## src/rtl/ahb_arb_pkg.sv

```systemverilog
// Shared types and helpers for the AHB bus arbiter.
package ahb_arb_pkg;

  typedef enum logic {ARB_FIXED, ARB_RR} arb_mode_e;

  // Index of the set bit in a one-hot vector. Vectors up to 32 masters are supported.
  function automatic int unsigned onehot2idx(input logic [31:0] oh);
    int unsigned idx;
    idx = 0;
    for (int i = 0; i < 32; i++) begin
      if (oh[i]) idx = i;
    end
    return idx;
  endfunction

endpackage

```

## src/rtl/arb_rr_picker.sv

```systemverilog
// Combinational rotating-priority picker: first set request at or after i_start, wrapping.
module arb_rr_picker #(
  parameter int N  = 4,
  parameter int IW = $clog2(N)
) (
  input  logic [N-1:0]  i_req,
  input  logic [IW-1:0] i_start,
  output logic [N-1:0]  o_grant,
  output logic          o_found
);

  always_comb begin
    int idx;
    idx     = 0;
    o_grant = '0;
    o_found = 1'b0;
    for (int k = 0; k < N; k++) begin
      idx = (int'(i_start) + k) % N;
      if (!o_found && i_req[idx]) begin
        o_grant[idx] = 1'b1;
        o_found      = 1'b1;
      end
    end
  end

endmodule

```

## src/rtl/ahb_param_arbiter.sv

```systemverilog
// Parametrised AHB arbiter: fixed-priority or round-robin, locked transfers, bounded burst hold.
// Arbitration happens only on hready edges; grant, owner index and lock are registered together.
module ahb_param_arbiter import ahb_arb_pkg::*; #(
  parameter int        NUM_MASTERS = 4,
  parameter arb_mode_e ARB_MODE    = ARB_FIXED,
  parameter int        MAX_HOLD    = 4,
  parameter int        MW          = $clog2(NUM_MASTERS)
) (
  input  logic                   hclk,
  input  logic                   hreset,
  input  logic [NUM_MASTERS-1:0] hreq,
  input  logic [NUM_MASTERS-1:0] hlock,
  input  logic                   hready,
  output logic [NUM_MASTERS-1:0] hgrant,
  output logic [MW-1:0]          hmaster,
  output logic                   hmastlock,
  output logic                   grant_valid
);

  localparam int HW = (MAX_HOLD > 2) ? $clog2(MAX_HOLD) : 1;
  localparam logic [HW-1:0] HOLD_MAX = (MAX_HOLD > 0) ? HW'(MAX_HOLD - 1) : '0;

  logic [NUM_MASTERS-1:0] r_grant;
  logic [MW-1:0]          r_master;
  logic                   r_lock;
  logic [HW-1:0]          r_holdCnt;
  logic [MW-1:0]          r_rrPtr;

  logic                   w_ownerValid;
  logic                   w_ownerReq;
  logic                   w_ownerLock;
  logic                   w_others;
  logic                   w_holdOk;
  logic                   w_retain;
  logic [NUM_MASTERS-1:0] w_cand;
  logic [NUM_MASTERS-1:0] w_pickReq;
  logic [NUM_MASTERS-1:0] w_pickGrant;
  logic [NUM_MASTERS-1:0] w_win;
  logic [MW-1:0]          w_pickStart;
  logic [MW-1:0]          w_winIdx;
  logic                   w_found;

  assign w_ownerValid = |r_grant;
  assign w_ownerReq   = |(hreq & r_grant);
  assign w_ownerLock  = |(hlock & r_grant);
  assign w_others     = |(hreq & ~r_grant);
  assign w_holdOk     = (MAX_HOLD == 0) || (r_holdCnt < HOLD_MAX);
  assign w_retain     = w_ownerValid & w_ownerReq & (w_ownerLock | ~w_others | w_holdOk);

  // An owner still requesting but not retained is being forced off, so it cannot win again.
  assign w_cand = (w_ownerValid & w_ownerReq) ? (hreq & ~r_grant) : hreq;

  assign w_pickStart = (ARB_MODE == ARB_FIXED) ? '0 :
                       (r_rrPtr == MW'(NUM_MASTERS - 1)) ? '0 : r_rrPtr + 1'b1;

  // Fixed priority reuses the rotating picker on a bit-reversed vector so the top index wins.
  always_comb begin
    w_pickReq = '0;
    w_win     = '0;
    for (int i = 0; i < NUM_MASTERS; i++) begin
      w_pickReq[i] = (ARB_MODE == ARB_FIXED) ? w_cand[NUM_MASTERS-1-i] : w_cand[i];
      w_win[i]     = (ARB_MODE == ARB_FIXED) ? w_pickGrant[NUM_MASTERS-1-i] : w_pickGrant[i];
    end
  end

  arb_rr_picker #(.N(NUM_MASTERS), .IW(MW)) u_picker (
    .i_req   (w_pickReq),
    .i_start (w_pickStart),
    .o_grant (w_pickGrant),
    .o_found (w_found)
  );

  assign w_winIdx = MW'(onehot2idx(32'(w_win)));

  always_ff @(posedge hclk or posedge hreset) begin
    if (hreset) begin
      r_grant   <= '0;
      r_master  <= '0;
      r_lock    <= 1'b0;
      r_holdCnt <= '0;
      r_rrPtr   <= MW'(NUM_MASTERS - 1);
    end else if (hready) begin
      if (hreq == '0) begin
        r_grant   <= '0;
        r_master  <= '0;
        r_lock    <= 1'b0;
        r_holdCnt <= '0;
      end else if (w_retain) begin
        r_lock <= w_ownerLock;
        if (!w_ownerLock && w_others && (r_holdCnt != HOLD_MAX))
          r_holdCnt <= r_holdCnt + 1'b1;
      end else if (w_found) begin
        r_grant   <= w_win;
        r_master  <= w_winIdx;
        r_lock    <= |(w_win & hlock);
        r_holdCnt <= '0;
        r_rrPtr   <= w_winIdx;
      end
    end
  end

  assign hgrant      = r_grant;
  assign hmaster     = r_master;
  assign hmastlock   = r_lock;
  assign grant_valid = |r_grant;

endmodule

```

## config.mk

```make
export PLATFORM = asap7
export DESIGN_NAME = ahb_param_arbiter
export DESIGN_NICKNAME = d
export VERILOG_FILES = /design/src/rtl/ahb_arb_pkg.sv /design/src/rtl/arb_rr_picker.sv /design/src/rtl/ahb_param_arbiter.sv
export SDC_FILE = /design/constraint.sdc
export NUM_CORES = 1
export LEC_CHECK = 0
export ABC_CLOCK_PERIOD_IN_PS = 550
export BUFFER_PORTS_ARGS = -buffer_cell BUFx2_ASAP7_75t_R
export CAP_MARGIN = 0
export CORE_UTILIZATION = 38
export CORNER = BC
export CTS_CLUSTER_DIAMETER = 30
export DETAILED_ROUTE_END_ITERATION = 8
export GPL_TIMING_DRIVEN = 0
export PLACE_DENSITY = 0.66
export SLEW_MARGIN = 20
export SYNTH_ARGS = -nofsm -noshare
export SYNTH_HDL_FRONTEND = slang
export SYNTH_HIERARCHICAL = 1
export SYNTH_MINIMUM_KEEP_SIZE = 0
export SYNTH_SLANG_ARGS = --single-unit
export TNS_END_PERCENT = 20
```

## constraint.sdc

```tcl
# times in ps, capacitances in fF
create_clock -name hclk -period 550 [get_ports hclk]
set_input_delay 82.5 -clock hclk [delete_from_list [all_inputs] [get_ports hclk]]
set_output_delay 82.5 -clock hclk [all_outputs]
set_load 10 [all_outputs]
```

# Word level (Yosys, flattened, before mapping)
# Cells that the tools add are included.
word_totals:
  ff_bits: 9
  output_inout_bits: 8
classes:
  addsub: 1
  order_cmp: 1
  eq_ne: 3
  muxes: 25
  bitwise: 10
  reduce_logical: 20
op_table:
  columns: ["cell", "count"]
  rows:
  - ["2-to-1 mux 2 bit", 10]
  - ["2-to-1 mux 4 bit", 5]
  - ["OR reduction 4 bit", 5]
  - ["bitwise AND 4 bit", 4]
  - ["2-to-1 mux 1 bit", 9]
  - ["AND reduction 3 bit", 2]
  - ["logical AND 1 bit", 5]
  - ["zero test 1 bit", 4]
  - ["zero test 4 bit", 1]
  - ["NOT 4 bit", 1]
  - ["2-to-1 mux 3 bit", 1]
  - ["!= test 3 x 1 -> 1 bit, second input constant", 1]
  - ["nonzero test 3 bit", 1]
  - ["adder 2 x 1 -> 2 bit, second input constant", 1]
  - ["bitwise AND 1 bit", 2]
  - ["< comparator 2 bit, second input constant", 1]
  - ["!= test 2 x 1 -> 1 bit, second input constant", 1]
  - ["!= test 2 bit, second input constant", 1]
  - ["OR 1 bit", 2]
  - ["AND reduction 2 bit", 1]
  - ["nonzero test 2 bit", 1]
  - ["NOT 1 bit", 1]

# Longest topological paths before layout
# Gate-level depths: netlist of the first run.
logic_depth:
  ltp_word: 20
  ltp_mapped: 9

# Hierarchy
# The synthesis of the first run kept the hierarchy.
by_module_without_submodules:
  columns: ["mod", "instances", "cells_each", "area_per_inst_um2", "seq_area_each_um2"]
  rows:
  - ["ahb_param_arbiter", 1, 85, 11.052, 3.412]
  - ["arb_rr_picker", 1, 20, 2.158, 0.000]

# Least setup slack after synthesis of the first run
# No wires, ideal clock.
synth_path:
  path_type: "input to register"
  startpoint: "input hreq[3]"
  endpoint: "register r_lock (netlist: hmastlock)"
  setup_ps: 14.9
  t_arrival_ps: 230.0
  path_slack_ps: 305.1
  path_stages: 9
  n_path_buf: 0
  cell_sequence: "AND2x2 INVx1 OA21x2 OA211x2 AO22x1 AO221x1 AOI21x1 OR4x1 NAND2x2"
synth_between:
  elab_cells_between_ends: 32
  classes_between: "mux (12); bitwise (8); reduce/logical (12)"
synth_rtl:
  columns: ["element", "line_no", "text"]
  rows:
  - ["from (decl)", "ahb_param_arbiter.sv:11", "input logic [NUM_MASTERS-1:0] hreq,"]
  - ["bitwise AND 4 bit", "ahb_param_arbiter.sv:44", "assign w_ownerReq = |(hreq & r_grant);"]
  - ["OR reduction 4 bit", "ahb_param_arbiter.sv:44", null]
  - ["bitwise AND 1 bit", "ahb_param_arbiter.sv:51", "assign w_cand = (w_ownerValid & w_ownerReq) ? (hreq & ~r_grant) : hreq;"]
  - ["2-to-1 mux 4 bit *", "ahb_param_arbiter.sv:51", null]
  - ["2-to-1 mux 1 bit", "arb_rr_picker.sv:19", "if (!o_found && i_req[idx]) begin"]
  - ["zero test 1 bit", "arb_rr_picker.sv:19", null]
  - ["logical AND 1 bit", "arb_rr_picker.sv:19", null]
  - ["2-to-1 mux 1 bit", "arb_rr_picker.sv:19", null]
  - ["[... 2 more ...]", null, null]
  - ["2-to-1 mux 3 bit *", "arb_rr_picker.sv:19", null]
  - ["2-to-1 mux 4 bit *", "arb_rr_picker.sv:19", null]
  - ["net w_pickGrant[2]", "ahb_param_arbiter.sv:37", "logic [NUM_MASTERS-1:0] w_pickGrant;"]
  - ["bitwise AND 4 bit *", "ahb_param_arbiter.sv:95", "r_lock <= |(w_win & hlock);"]
  - ["OR reduction 4 bit *", "ahb_param_arbiter.sv:95", null]
  - ["2-to-1 mux 1 bit *", "ahb_param_arbiter.sv:92", "end else if (w_found) begin"]
  - ["2-to-1 mux 1 bit *", "ahb_param_arbiter.sv:88", "end else if (w_retain) begin"]
  - ["2-to-1 mux 1 bit *", "ahb_param_arbiter.sv:83", "if (hreq == '0) begin"]
  - ["to (signal assigned)", "ahb_param_arbiter.sv:89", "r_lock <= w_ownerLock;"]
  - ["to (signal assigned)", "ahb_param_arbiter.sv:95", null]
  - ["to (decl)", "ahb_param_arbiter.sv:25", "logic r_lock;"]
# The timed path passes the listed nets; every way through them passes the cells marked *. The select of a mux whose other input is x is not followed.
# A chain may end at the register's enable or synchronous reset.

# Final worst setup path of the first run
layout_path:
  startpoint: "input hreq[3]"
  endpoint: "register r_lock (netlist: hmastlock)"
layout_between:
  elab_cells_between_ends: 32
  classes_between: "mux (12); bitwise (8); reduce/logical (12)"
layout_rtl:
  columns: ["element", "line_no", "text"]
  rows:
  - ["bitwise AND 4 bit", "ahb_param_arbiter.sv:44", null]
  - ["OR reduction 4 bit", "ahb_param_arbiter.sv:44", null]
  - ["bitwise AND 1 bit", "ahb_param_arbiter.sv:51", null]
  - ["2-to-1 mux 4 bit *", "ahb_param_arbiter.sv:51", null]
  - ["net w_cand[3]", "ahb_param_arbiter.sv:35", "logic [NUM_MASTERS-1:0] w_cand;"]
  - ["2-to-1 mux 1 bit *", "arb_rr_picker.sv:19", null]
  - ["zero test 1 bit", "arb_rr_picker.sv:19", null]
  - ["logical AND 1 bit", "arb_rr_picker.sv:19", null]
  - ["[... 3 more ...]", null, null]
  - ["2-to-1 mux 3 bit *", "arb_rr_picker.sv:19", null]
  - ["2-to-1 mux 4 bit *", "arb_rr_picker.sv:19", null]
  - ["net w_pickGrant[2]", "ahb_param_arbiter.sv:37", null]
  - ["bitwise AND 4 bit *", "ahb_param_arbiter.sv:95", null]
  - ["OR reduction 4 bit *", "ahb_param_arbiter.sv:95", null]
  - ["2-to-1 mux 1 bit *", "ahb_param_arbiter.sv:92", null]
  - ["2-to-1 mux 1 bit *", "ahb_param_arbiter.sv:88", null]
  - ["2-to-1 mux 1 bit *", "ahb_param_arbiter.sv:83", null]
# Marked as above.

==> flow_summary.toml, run 1 <==
[synthesis]
yosysMostFrequentCell = "AND2x2"
netlist_top_cells_count = "14 x AND2x2, 12 x OA21x2, 11 x INVx1"
synth_comb_area_leader = "compound AO/OA/AOI/OAI gates"
ys_async_sr_fraction_pct = 100.0
synth_adder_area_share_pct = 0
synth.avg_cell_area_um2 = 0.1258
ys_seq_area_share_pct = 25.83
yosysTopAreaCell = "DFFASRHQNx1"
yosys.area.top_type_share_pct = 25.83
synth.distinct_cells = 31
synth_compound_area_share_pct = 35.87
synth-warning-count = 33
netlist_area_um2 = 13.21
synthXorXnorAreaFrac_pct = 0
synth_flop_cell = "DFFASRHQNx1"
synthTopCellsByArea = "DFFASRHQNx1 26%, AND2x2 9.3%, OA21x2 9.3%"
synthCells = 105
synth-seq-cells = 9
synthSimpleGateAreaFrac_pct = 26.49

[critical_path]
crit_slowest_cell = "OR4x1"
cp_data_arrival_time_ps = 253
crit_path_end = "hmastlock"
crit-reg2reg-capture = "hmastlock"
startpoint = "hreq[3]"
critical_path_required_ps = 565
startpoint_type = "primary input"
reg2reg_depth = 9
timing.rr.start = "hgrant[1]"
cp_slowest_stage_delay_ps = 32
setup.worst_path.end_class = "flop"
crit_chain = "BUFx2, AND2x2, INVx1, OA21x2, OA211x2, AO22x1, AO221x1, AOI21x1, OR4x1, NAND2x2"
path_max_fanout = 6
criticalPathCategory = "primary input to flop"
r2r_slack_ps = 321

[run]
cap_viol_max_count = 0

[power_and_ir_drop]
power.density_nw_per_um2 = 17330
switchingPower_mw = 0.1419
p_total_mw = 0.2848
p_leak_nw = 8.763
p_int_mw = 0.1429
clock_power_share_pct = 6.7
power.share.switching_pct = 49.82
vdd_drop_max_v = 0.007768
combPwrFrac_pct = 72.6
seq_power_share_pct = 20.8

[placement]
gp_congestion = 0.4829
placedCellCount = 174
portBuffers = 18
pre_cts_slack_ps = 281.7
place_area_um2 = 16.14
dp_hpwl_um = 221.8

[die]
fp.coreArea_um2 = 33.07
io_pins = 19
rows = 21
chipHeight_um = 7.895
die-area_um2 = 62.33
die_x_um = 7.895
initial_utilization_pct = 39.95

[final_layout]
final_cells = 178
syn_to_final_growth_pct = 24.40
final_cell_area_um2 = 16.43
final_core_util_pct = 49.69
insertedDiodeCount = 0
nNetsFinal = 148
layout-drive-gt1-share_pct = 51.47

[global_route]
grt_pass1_wl_um = 453
track_usage_pct = 5.865
overflow = 0
grt_max_degree = 11
grt_pass1_vias = 975

[route]
drt-initial-drc-count = 20
drt-m2-wl_um = 112
antenna_left = 0
wire_per_inst_um = 1.539
wl_m4_um = 22
viasPerCell = 6.022
drc = 0
vias = 1072
drt-pass1-iter-count = 2
maxUsedRoutingLayer = "M5"
wl_um = 274
wl_m3_um = 130

[cts]
clockRootBuffer = "BUFx2"
cts.htree.levels = 1
clk_pin_slew_ps = 14
hold_buffers = 0
cts_tree = "built"
cts_inserted_buffers = 3
numClockSinks = 9
postCtsSetupBuffers = 0
clk_latency_ps = 29
cts_resized = 0
clk_path_buf_depth = 2

[run_status]
status = "finished, final reports clean"

[timing]
rsz0062_at_grt = "no"
tns_ps = 0
fin_crit_ps = 237.7
finalSetupViolCount = 0
slew_headroom_pct = 82.48
slew_viol_final = 0
worst_slew_pin_slew_ps = 56.05
fin_crit_sh_pct = 43.22
hold_viol = 0
fmax_mhz = 4207
fin_ws_ps = 312.3
whs_ps = 49.33
skew_ps = 1.339

[hold_path]
worstHoldPathType = "flop to flop"
-- registers in the layout, indices dropped and copies added, names as in the netlist --
register and cells:
hgrant 4, hmaster 2, hmastlock 1, r_holdCnt 2
-- layout make-up --
cell class                 count  area, um2
buffer                         5     0.6124
clock buffer                   4     0.2916
fill                         185      16.64
inverter                      16     0.8602
multi-input combinational     73      8.238
sequential                     9      3.412
tap                           42      1.225
tie                           11     0.4811
timing repair buffer          18      1.312
-- worst min path at each step --
stage / start / to / cells past startpoint
CTS: r_holdCnt[0] / r_holdCnt[0] / 1
global route: r_holdCnt[0] / r_holdCnt[0] / 1
detailed placement: r_holdCnt[0] / r_holdCnt[0] / 1
finish: r_holdCnt[0] / r_holdCnt[0] / 1
floorplan: r_holdCnt[0] / r_holdCnt[0] / 1
global placement: r_holdCnt[0] / r_holdCnt[0] / 1
-- metal layers --
metal	global-route usage, %	vias to the layer above
M1	-	428
M2	13.03	579
M3	11.12	53
M4	2.917	12
M5	1.729	0
M6	0	0
M7	0	-
-- placed cells by master (no fill, tap or decap), types with 2 or more instances in the layout --
master / instances
BUFx3: 2
OAI22x1: 3
NOR2x1: 2
BUFx2: 22
AO22x1: 5
OA21x2: 12
AO21x1: 3
DFFASRHQNx1: 9
NOR3x1: 2
TIELOx1: 2
BUFx6f: 3
OA211x2: 5
OAI21x1: 5
TIEHIx1: 9
AND2x2: 14
AOI21x1: 2
OR3x1: 2
INVx1: 11
INVx2: 2
OR4x1: 9
-- worst max-delay path: cells and delay by family --
family	cells	cell delay, ps
compound gates	5	78
simple gates	3	64
buf+inv	2	26
-- power by group through the flow --
stage | logic [mW] | registers, mW | clock network [mW]
floorplan | 0.180 | 0.0576 | 0
global placement | 0.205 | 0.0594 | 0
detailed placement | 0.206 | 0.0597 | 0
CTS | 0.207 | 0.0591 | 0.0189
global route | 0.214 | 0.0602 | 0.0198
finish | 0.207 | 0.0592 | 0.0189
-- kinds of logic (layout without fill, tap and decap cells) --
kind of cell,after synthesis,after routing
AO/OA/AOI/OAI,40,40
buffers and inverters,21,43
flip-flops,9,9
other,2,11
AND/OR/NAND/NOR,33,33
No activity file was read; power rests on OpenSTA's default activity.
==> inputs of run 2 (changes only) <==
--- a/config.mk
+++ b/config.mk
@@ -5,7 +5,7 @@
 export SDC_FILE = /design/constraint.sdc
 export NUM_CORES = 1
 export LEC_CHECK = 0
-export ABC_CLOCK_PERIOD_IN_PS = 550
+export ABC_CLOCK_PERIOD_IN_PS = 210
 export BUFFER_PORTS_ARGS = -buffer_cell BUFx2_ASAP7_75t_R
 export CAP_MARGIN = 0
 export CORE_UTILIZATION = 38
@@ -13,7 +13,7 @@
 export CTS_CLUSTER_DIAMETER = 30
 export DETAILED_ROUTE_END_ITERATION = 8
 export GPL_TIMING_DRIVEN = 0
-export PLACE_DENSITY = 0.66
+export PLACE_DENSITY = 0.68
 export SLEW_MARGIN = 20
 export SYNTH_ARGS = -nofsm -noshare
 export SYNTH_HDL_FRONTEND = slang
==> constraint.sdc (replaced) <==
# times in ps, capacitances in fF
create_clock -name hclk -period 210 [get_ports hclk]
set_input_delay 31.5 -clock hclk [delete_from_list [all_inputs] [get_ports hclk]]
set_output_delay 31.5 -clock hclk [all_outputs]
set_load 10 [all_outputs]
==> run 2 against run 1 <==
  * Combinational power grew to 2.9 times the previous value
  * Critical path depth shrank 3
  * Total power grew to 2.8 times the previous value
  * Cell area grew 4.7%
  * Count of clock-buffer cells in the layout is the same
  * Largest cell class unchanged
  * Critical path type is now flop to flop
==> flow_summary.toml, run 2 (synthesis gave the netlist of run 1 again) <==
[critical_path]
cp_slowest_stage_delay_ps = 45
cp_data_arrival_time_ps = 220
startpoint_type = "flop"
crit-reg2reg-capture = "hmastlock"
path_max_fanout = 10
crit_slowest_cell = "DFFASRHQNx1"
critical_path_required_ps = 225
r2r_slack_ps = 5
crit_chain = "BUFx3, INVx4, AO22x2, OA33x2, BUFx6f, OR4x1, NAND2x2"
timing.rr.start = "hgrant[1]"
setup.worst_path.end_class = "flop"
reg2reg_depth = 7
criticalPathCategory = "flop to flop"

[power_and_ir_drop]
p_total_mw = 0.7835
p_leak_nw = 9.548
vdd_drop_max_v = 0.01659
power.density_nw_per_um2 = 45540

[timing]
fin_crit_sh_pct = 97.48
rsz0062_at_grt = "no"
fin_crit_ps = 204.7
skew_ps = 1.380
slew_viol_final = 0
tns_ps = 0
worst_slew_pin_slew_ps = 58.12
fmax_mhz = 4885
hold_viol = 0
slew_headroom_pct = 81.84
finalSetupViolCount = 0

[route]
drt-initial-drc-count = 21
antenna_left = 0
wl_um = 273
wire_per_inst_um = 1.484
drt-pass1-iter-count = 2
drc = 0
viasPerCell = 5.946
vias = 1094

[die]
rows = 21
die-area_um2 = 62.33
io_pins = 19
initial_utilization_pct = 39.95
chipHeight_um = 7.895
die_x_um = 7.895
fp.coreArea_um2 = 33.07

[final_layout]
final_common_cell = "BUFx2"
layout-drive-gt1-share_pct = 54.93
insertedDiodeCount = 0
nFillCells = 195
largest_reg_flops = 4
final_cell_area_um2 = 17.20
nNetsFinal = 154
layout_common_cells = "22 x BUFx2, 12 x OA21x2, 11 x AND2x2"
syn_to_final_growth_pct = 30.25

[cts]
clockRootBuffer = "BUFx2"
numClockSinks = 9
cts_inserted_buffers = 3
cts.htree.levels = 1
cts_tree = "built"
clk_latency_ps = 29
clk_pin_slew_ps = 13
clk_path_buf_depth = 2
hold_buffers = 0

[global_route]
grt_max_degree = 11
grt_pass1_vias = 1061
track_usage_pct = 5.818
grt_pass1_wl_um = 455
overflow = 0

[run]
cap_viol_max_count = 0

[placement]
gp_congestion = 0.4883
dp_hpwl_um = 221
place_area_um2 = 16.29
portBuffers = 18

[run_status]
status = "finished, final reports clean"

[hold_path]
worstHoldPathType = "primary input to asynchronous set/reset pin"
-- run 2: layout make-up --
| class | count | area, um2 | share of cell area (%) |
|---|---|---|---|
| Buffer | 5 | 0.6415 | 3.729 |
| Tie cell | 11 | 0.4811 | 2.797 |
| Sequential cell | 9 | 3.412 | 19.83 |
| Tap cell | 42 | 1.225 | 7.119 |
| Clock buffer | 4 | 0.2916 | 1.695 |
| Timing Repair Buffer | 24 | 1.837 | 10.68 |
| Multi-Input combinational cell | 73 | 8.413 | 48.90 |
| Inverter | 16 | 0.9040 | 5.254 |
-- run 2: worst max-delay path by stage --
stage / startpoint / end / slack, ps
after floorplan: hgrant[3] / hmastlock / 0.3
after global placement: hgrant[3] / hmastlock / -7
after detailed placement: hgrant[3] / hmastlock / -9
after CTS: hgrant[3] / hmastlock / 0.01
after global routing: hgrant[2] / hmastlock / 0.3
final: hgrant[1] / hmastlock / 5
-- run 2: worst max-delay path: cells and delay by family (launching register included) --
family	cells	cell delay, ps
simple gates	2	38
flops	1	45
compound gates	2	61
buf+inv	3	45
-- run 2: timing repair --
action | 4_1_cts | 5_1_grt
resized for setup | 0 | 3
pin swaps | 0 | 5
endpoints found under the setup margin | 1 | 1
setup buffers | 4 | 2
-- run 2: power breakdown --
part	switching, mW	leakage [nW]	internal [mW]
Clock	0.0234	0.174	0.0252
Sequential	0.0255	1.08	0.118
Combinational	0.331	8.29	0.260
-- run 2: layer usage --
layer / share of wire [%] / vias up / global-route usage [%] / wire length, um
M6: 0 / 0 / 0 / 0
M3: 51 / 39 / 12.29 / 140
M2: 37 / 606 / 11.75 / 102
M7: 0 / - / 0 / 0
M4: 7.7 / 9 / 2.708 / 21
M5: 3.3 / 0 / 1.585 / 9
M1: - / 440 / - / -
-- run 2: stage by stage --
stage	worst slack (ps)	hold WS (ps)	instances	util, %
6_report	5.300	13.63	184	52.03
5_1_grt	0.2533	13.54	184	52.03
4_1_cts	0.01218	13.89	182	51.19
3_5_place_dp	-9.266	44.56	174	49.25
3_3_place_gp	-6.893	43.67	174	49.25
2_1_floorplan	0.3412	28.64	114	-
==> inputs of run 3 (changes only) <==
--- a/config.mk
+++ b/config.mk
@@ -17,7 +17,5 @@
 export SLEW_MARGIN = 20
 export SYNTH_ARGS = -nofsm -noshare
 export SYNTH_HDL_FRONTEND = slang
-export SYNTH_HIERARCHICAL = 1
-export SYNTH_MINIMUM_KEEP_SIZE = 0
 export SYNTH_SLANG_ARGS = --single-unit
 export TNS_END_PERCENT = 20
==> run 3 against run 2 <==
  * Via count fell by 25%
  * Worst setup slack better by 2.0 ps
  * Largest power group unchanged
  * Sequential share of layout area increased by 7.2 points
  * Total power fell by 28%
  * Hold slack got worse by 0.43 ps
  * Flip-flop and latch count unchanged
  * Combinational power decreased by 34%
==> flow_summary.toml, run 3 <==
[placement]
portBuffers = 18
place_area_um2 = 12.16
gp_congestion = 0.4782
pre_cts_slack_ps = -2.807
dp_hpwl_um = 160

[power_and_ir_drop]
power.density_nw_per_um2 = 44830
p_total_mw = 0.5660
vdd_drop_max_v = 0.01372
p_leak_nw = 6.177

[final_layout]
final_common_cell = "BUFx2"
final_cell_area_um2 = 12.63
nNetsFinal = 112
nFillCells = 143
layout_common_cells = "22 x BUFx2, 9 x INVx1, 9 x DFFASRHQNx1, 9 x TIEHIx1, 6 x AOI22x1"
syn_to_final_growth_pct = 33.64
largest_reg_flops = 4
layout-drive-gt1-share_pct = 42.00
insertedDiodeCount = 0

[cts]
cts.htree.levels = 1
numClockSinks = 9
hold_buffers = 0
clk_path_buf_depth = 2
clk_latency_ps = 29
cts_resized = 0
clk_pin_slew_ps = 13
cts_inserted_buffers = 3
cts_tree = "built"
clockRootBuffer = "BUFx2"

[global_route]
grt_max_degree = 11
track_usage_pct = 5.918
grt_pass1_wl_um = 360
overflow = 0
grt_pass1_vias = 826

[die]
die_x_um = 6.986
initial_utilization_pct = 39.56
io_pins = 19
die-area_um2 = 48.80
fp.coreArea_um2 = 23.88
chipHeight_um = 6.986
rows = 18

[timing]
slew_viol_final = 0
finalSetupViolCount = 0
skew_ps = 1.466
hold_viol = 0
rsz0062_at_grt = "no"
fin_crit_sh_pct = 96.54
worst_slew_pin_slew_ps = 56.25
fin_ws_ps = 7.268
fin_crit_ps = 202.7
slew_headroom_pct = 82.42
fmax_mhz = 4933

[synthesis]
synth_flop_cell = "DFFASRHQNx1"
synth.distinct_cells = 25
synth_comb_area_leader = "compound AO/OA/AOI/OAI gates"
synthSimpleGateAreaFrac_pct = 25.00
yosysTopAreaCell = "DFFASRHQNx1"
netlist_top_cells_count = "9 x DFFASRHQNx1, 9 x INVx1, 6 x AOI22x1"
synthTopCellsByArea = "DFFASRHQNx1 36%, AOI22x1 9.3%, AND3x1 4.6%"
synth_compound_area_share_pct = 27.47
synth-seq-cells = 9
ys_async_sr_fraction_pct = 100.0
synth-warning-count = 1
ys_seq_area_share_pct = 36.11
synthCells = 68
synthXorXnorAreaFrac_pct = 0
synth.avg_cell_area_um2 = 0.1389
synth_adder_area_share_pct = 0
yosys.area.top_type_share_pct = 36.11
netlist_area_um2 = 9.448

[critical_path]
startpoint = "hgrant[2]"
startpoint_type = "flop"
crit_slowest_cell = "DFFASRHQNx1"
criticalPathCategory = "flop to flop"
cp_data_arrival_time_ps = 219
timing.rr.start = "hgrant[2]"
path_max_fanout = 10
path_buf_inv = 1
crit_chain = "AO22x2, AO221x1, AO32x1, BUFx6f, NAND3x2, AO21x2"
path_delay_family = "compound AO/OA/AOI/OAI gates"
critical_path_required_ps = 227
setup.worst_path.end_class = "flop"
cp_slowest_stage_delay_ps = 49

[route]
antenna_left = 0
wire_per_inst_um = 1.574
wl_um = 214
drt-pass1-iter-count = 4
drc = 0
vias = 817
drt-initial-drc-count = 24
viasPerCell = 6.007

[run]
cap_viol_max_count = 0

[run_status]
status = "finished, final reports clean"

[hold_path]
worstHoldPathType = "primary input to asynchronous set/reset pin"
[run 3: cells by family (layout without fill, tap and decap cells)]
kind of cell           after synthesis  count (layout)
other                                1               9
buffers and inverters               16              40
DFF                                  9               9
and+or+nand+nor                     22              22
AOI/OAI and AO/OA                   20              20
[run 3: report_power, final]
part / internal (mW) / leakage [nW] / switching, mW
registers: 0.105 / 1.03 / 0.0232
clock network: 0.0252 / 0.174 / 0.0232
logic: 0.143 / 4.97 / 0.246
[run 3: repair_timing]
| item | in CTS | in global routing |
|---|---|---|
| gates cloned | 0 | 0 |
| endpoints found under the setup margin | 4 | 4 |
| pin swaps | 0 | 0 |
| setup buffers | 1 | 1 |
[run 3: worst paths after layout]
path,end,slack (ps),depth (start not counted)
max,hgrant[2],7,6
min,hgrant[3],13,2
max reg2reg,hgrant[2],7,6
min reg2reg,hmaster[1],39,1
max in group asynchronous,hgrant[1],186,2
min in group hclk,hmastlock,28,3
[run 3: through the flow]
step           std cells  TNS [ps]  hold slack (ps)  util, %
2_1_floorplan         76         0            28.64        -
3_3_place_gp         130    -6.274            38.70    50.92
3_5_place_dp         130    -8.761            38.67    50.92
4_1_cts              135         0            13.31    52.50
5_1_grt              136         0            12.65    52.87
6_report             136         0            13.20    52.87
[run 3: final cells by class]
cell class              count  area, um2  area share [%]
plain buffers               3     0.3937           3.118
flip-flops and latches      9      3.412           27.02
multi-input cells          42      4.957           39.26
tie cells                   9     0.3937           3.118
inverters                  13     0.6415           5.081
repair buffers             20      1.487           11.78
clock buffers               4     0.2916           2.309
well taps                  36      1.050           8.314
[run 3: metal layers]
layer  GRT usage (%)  routed length (um)  share of wire, %  vias to the layer above
M2             12.10                  70                33                      434
M5             2.842                  11               5.1                        0
M6                 0                   0                 0                        0
M7                 0                   0                 0                        -
M1                 -                   -                 -                      303
M3             11.75                 108                50                       65
M4             2.359                  24                11                       15
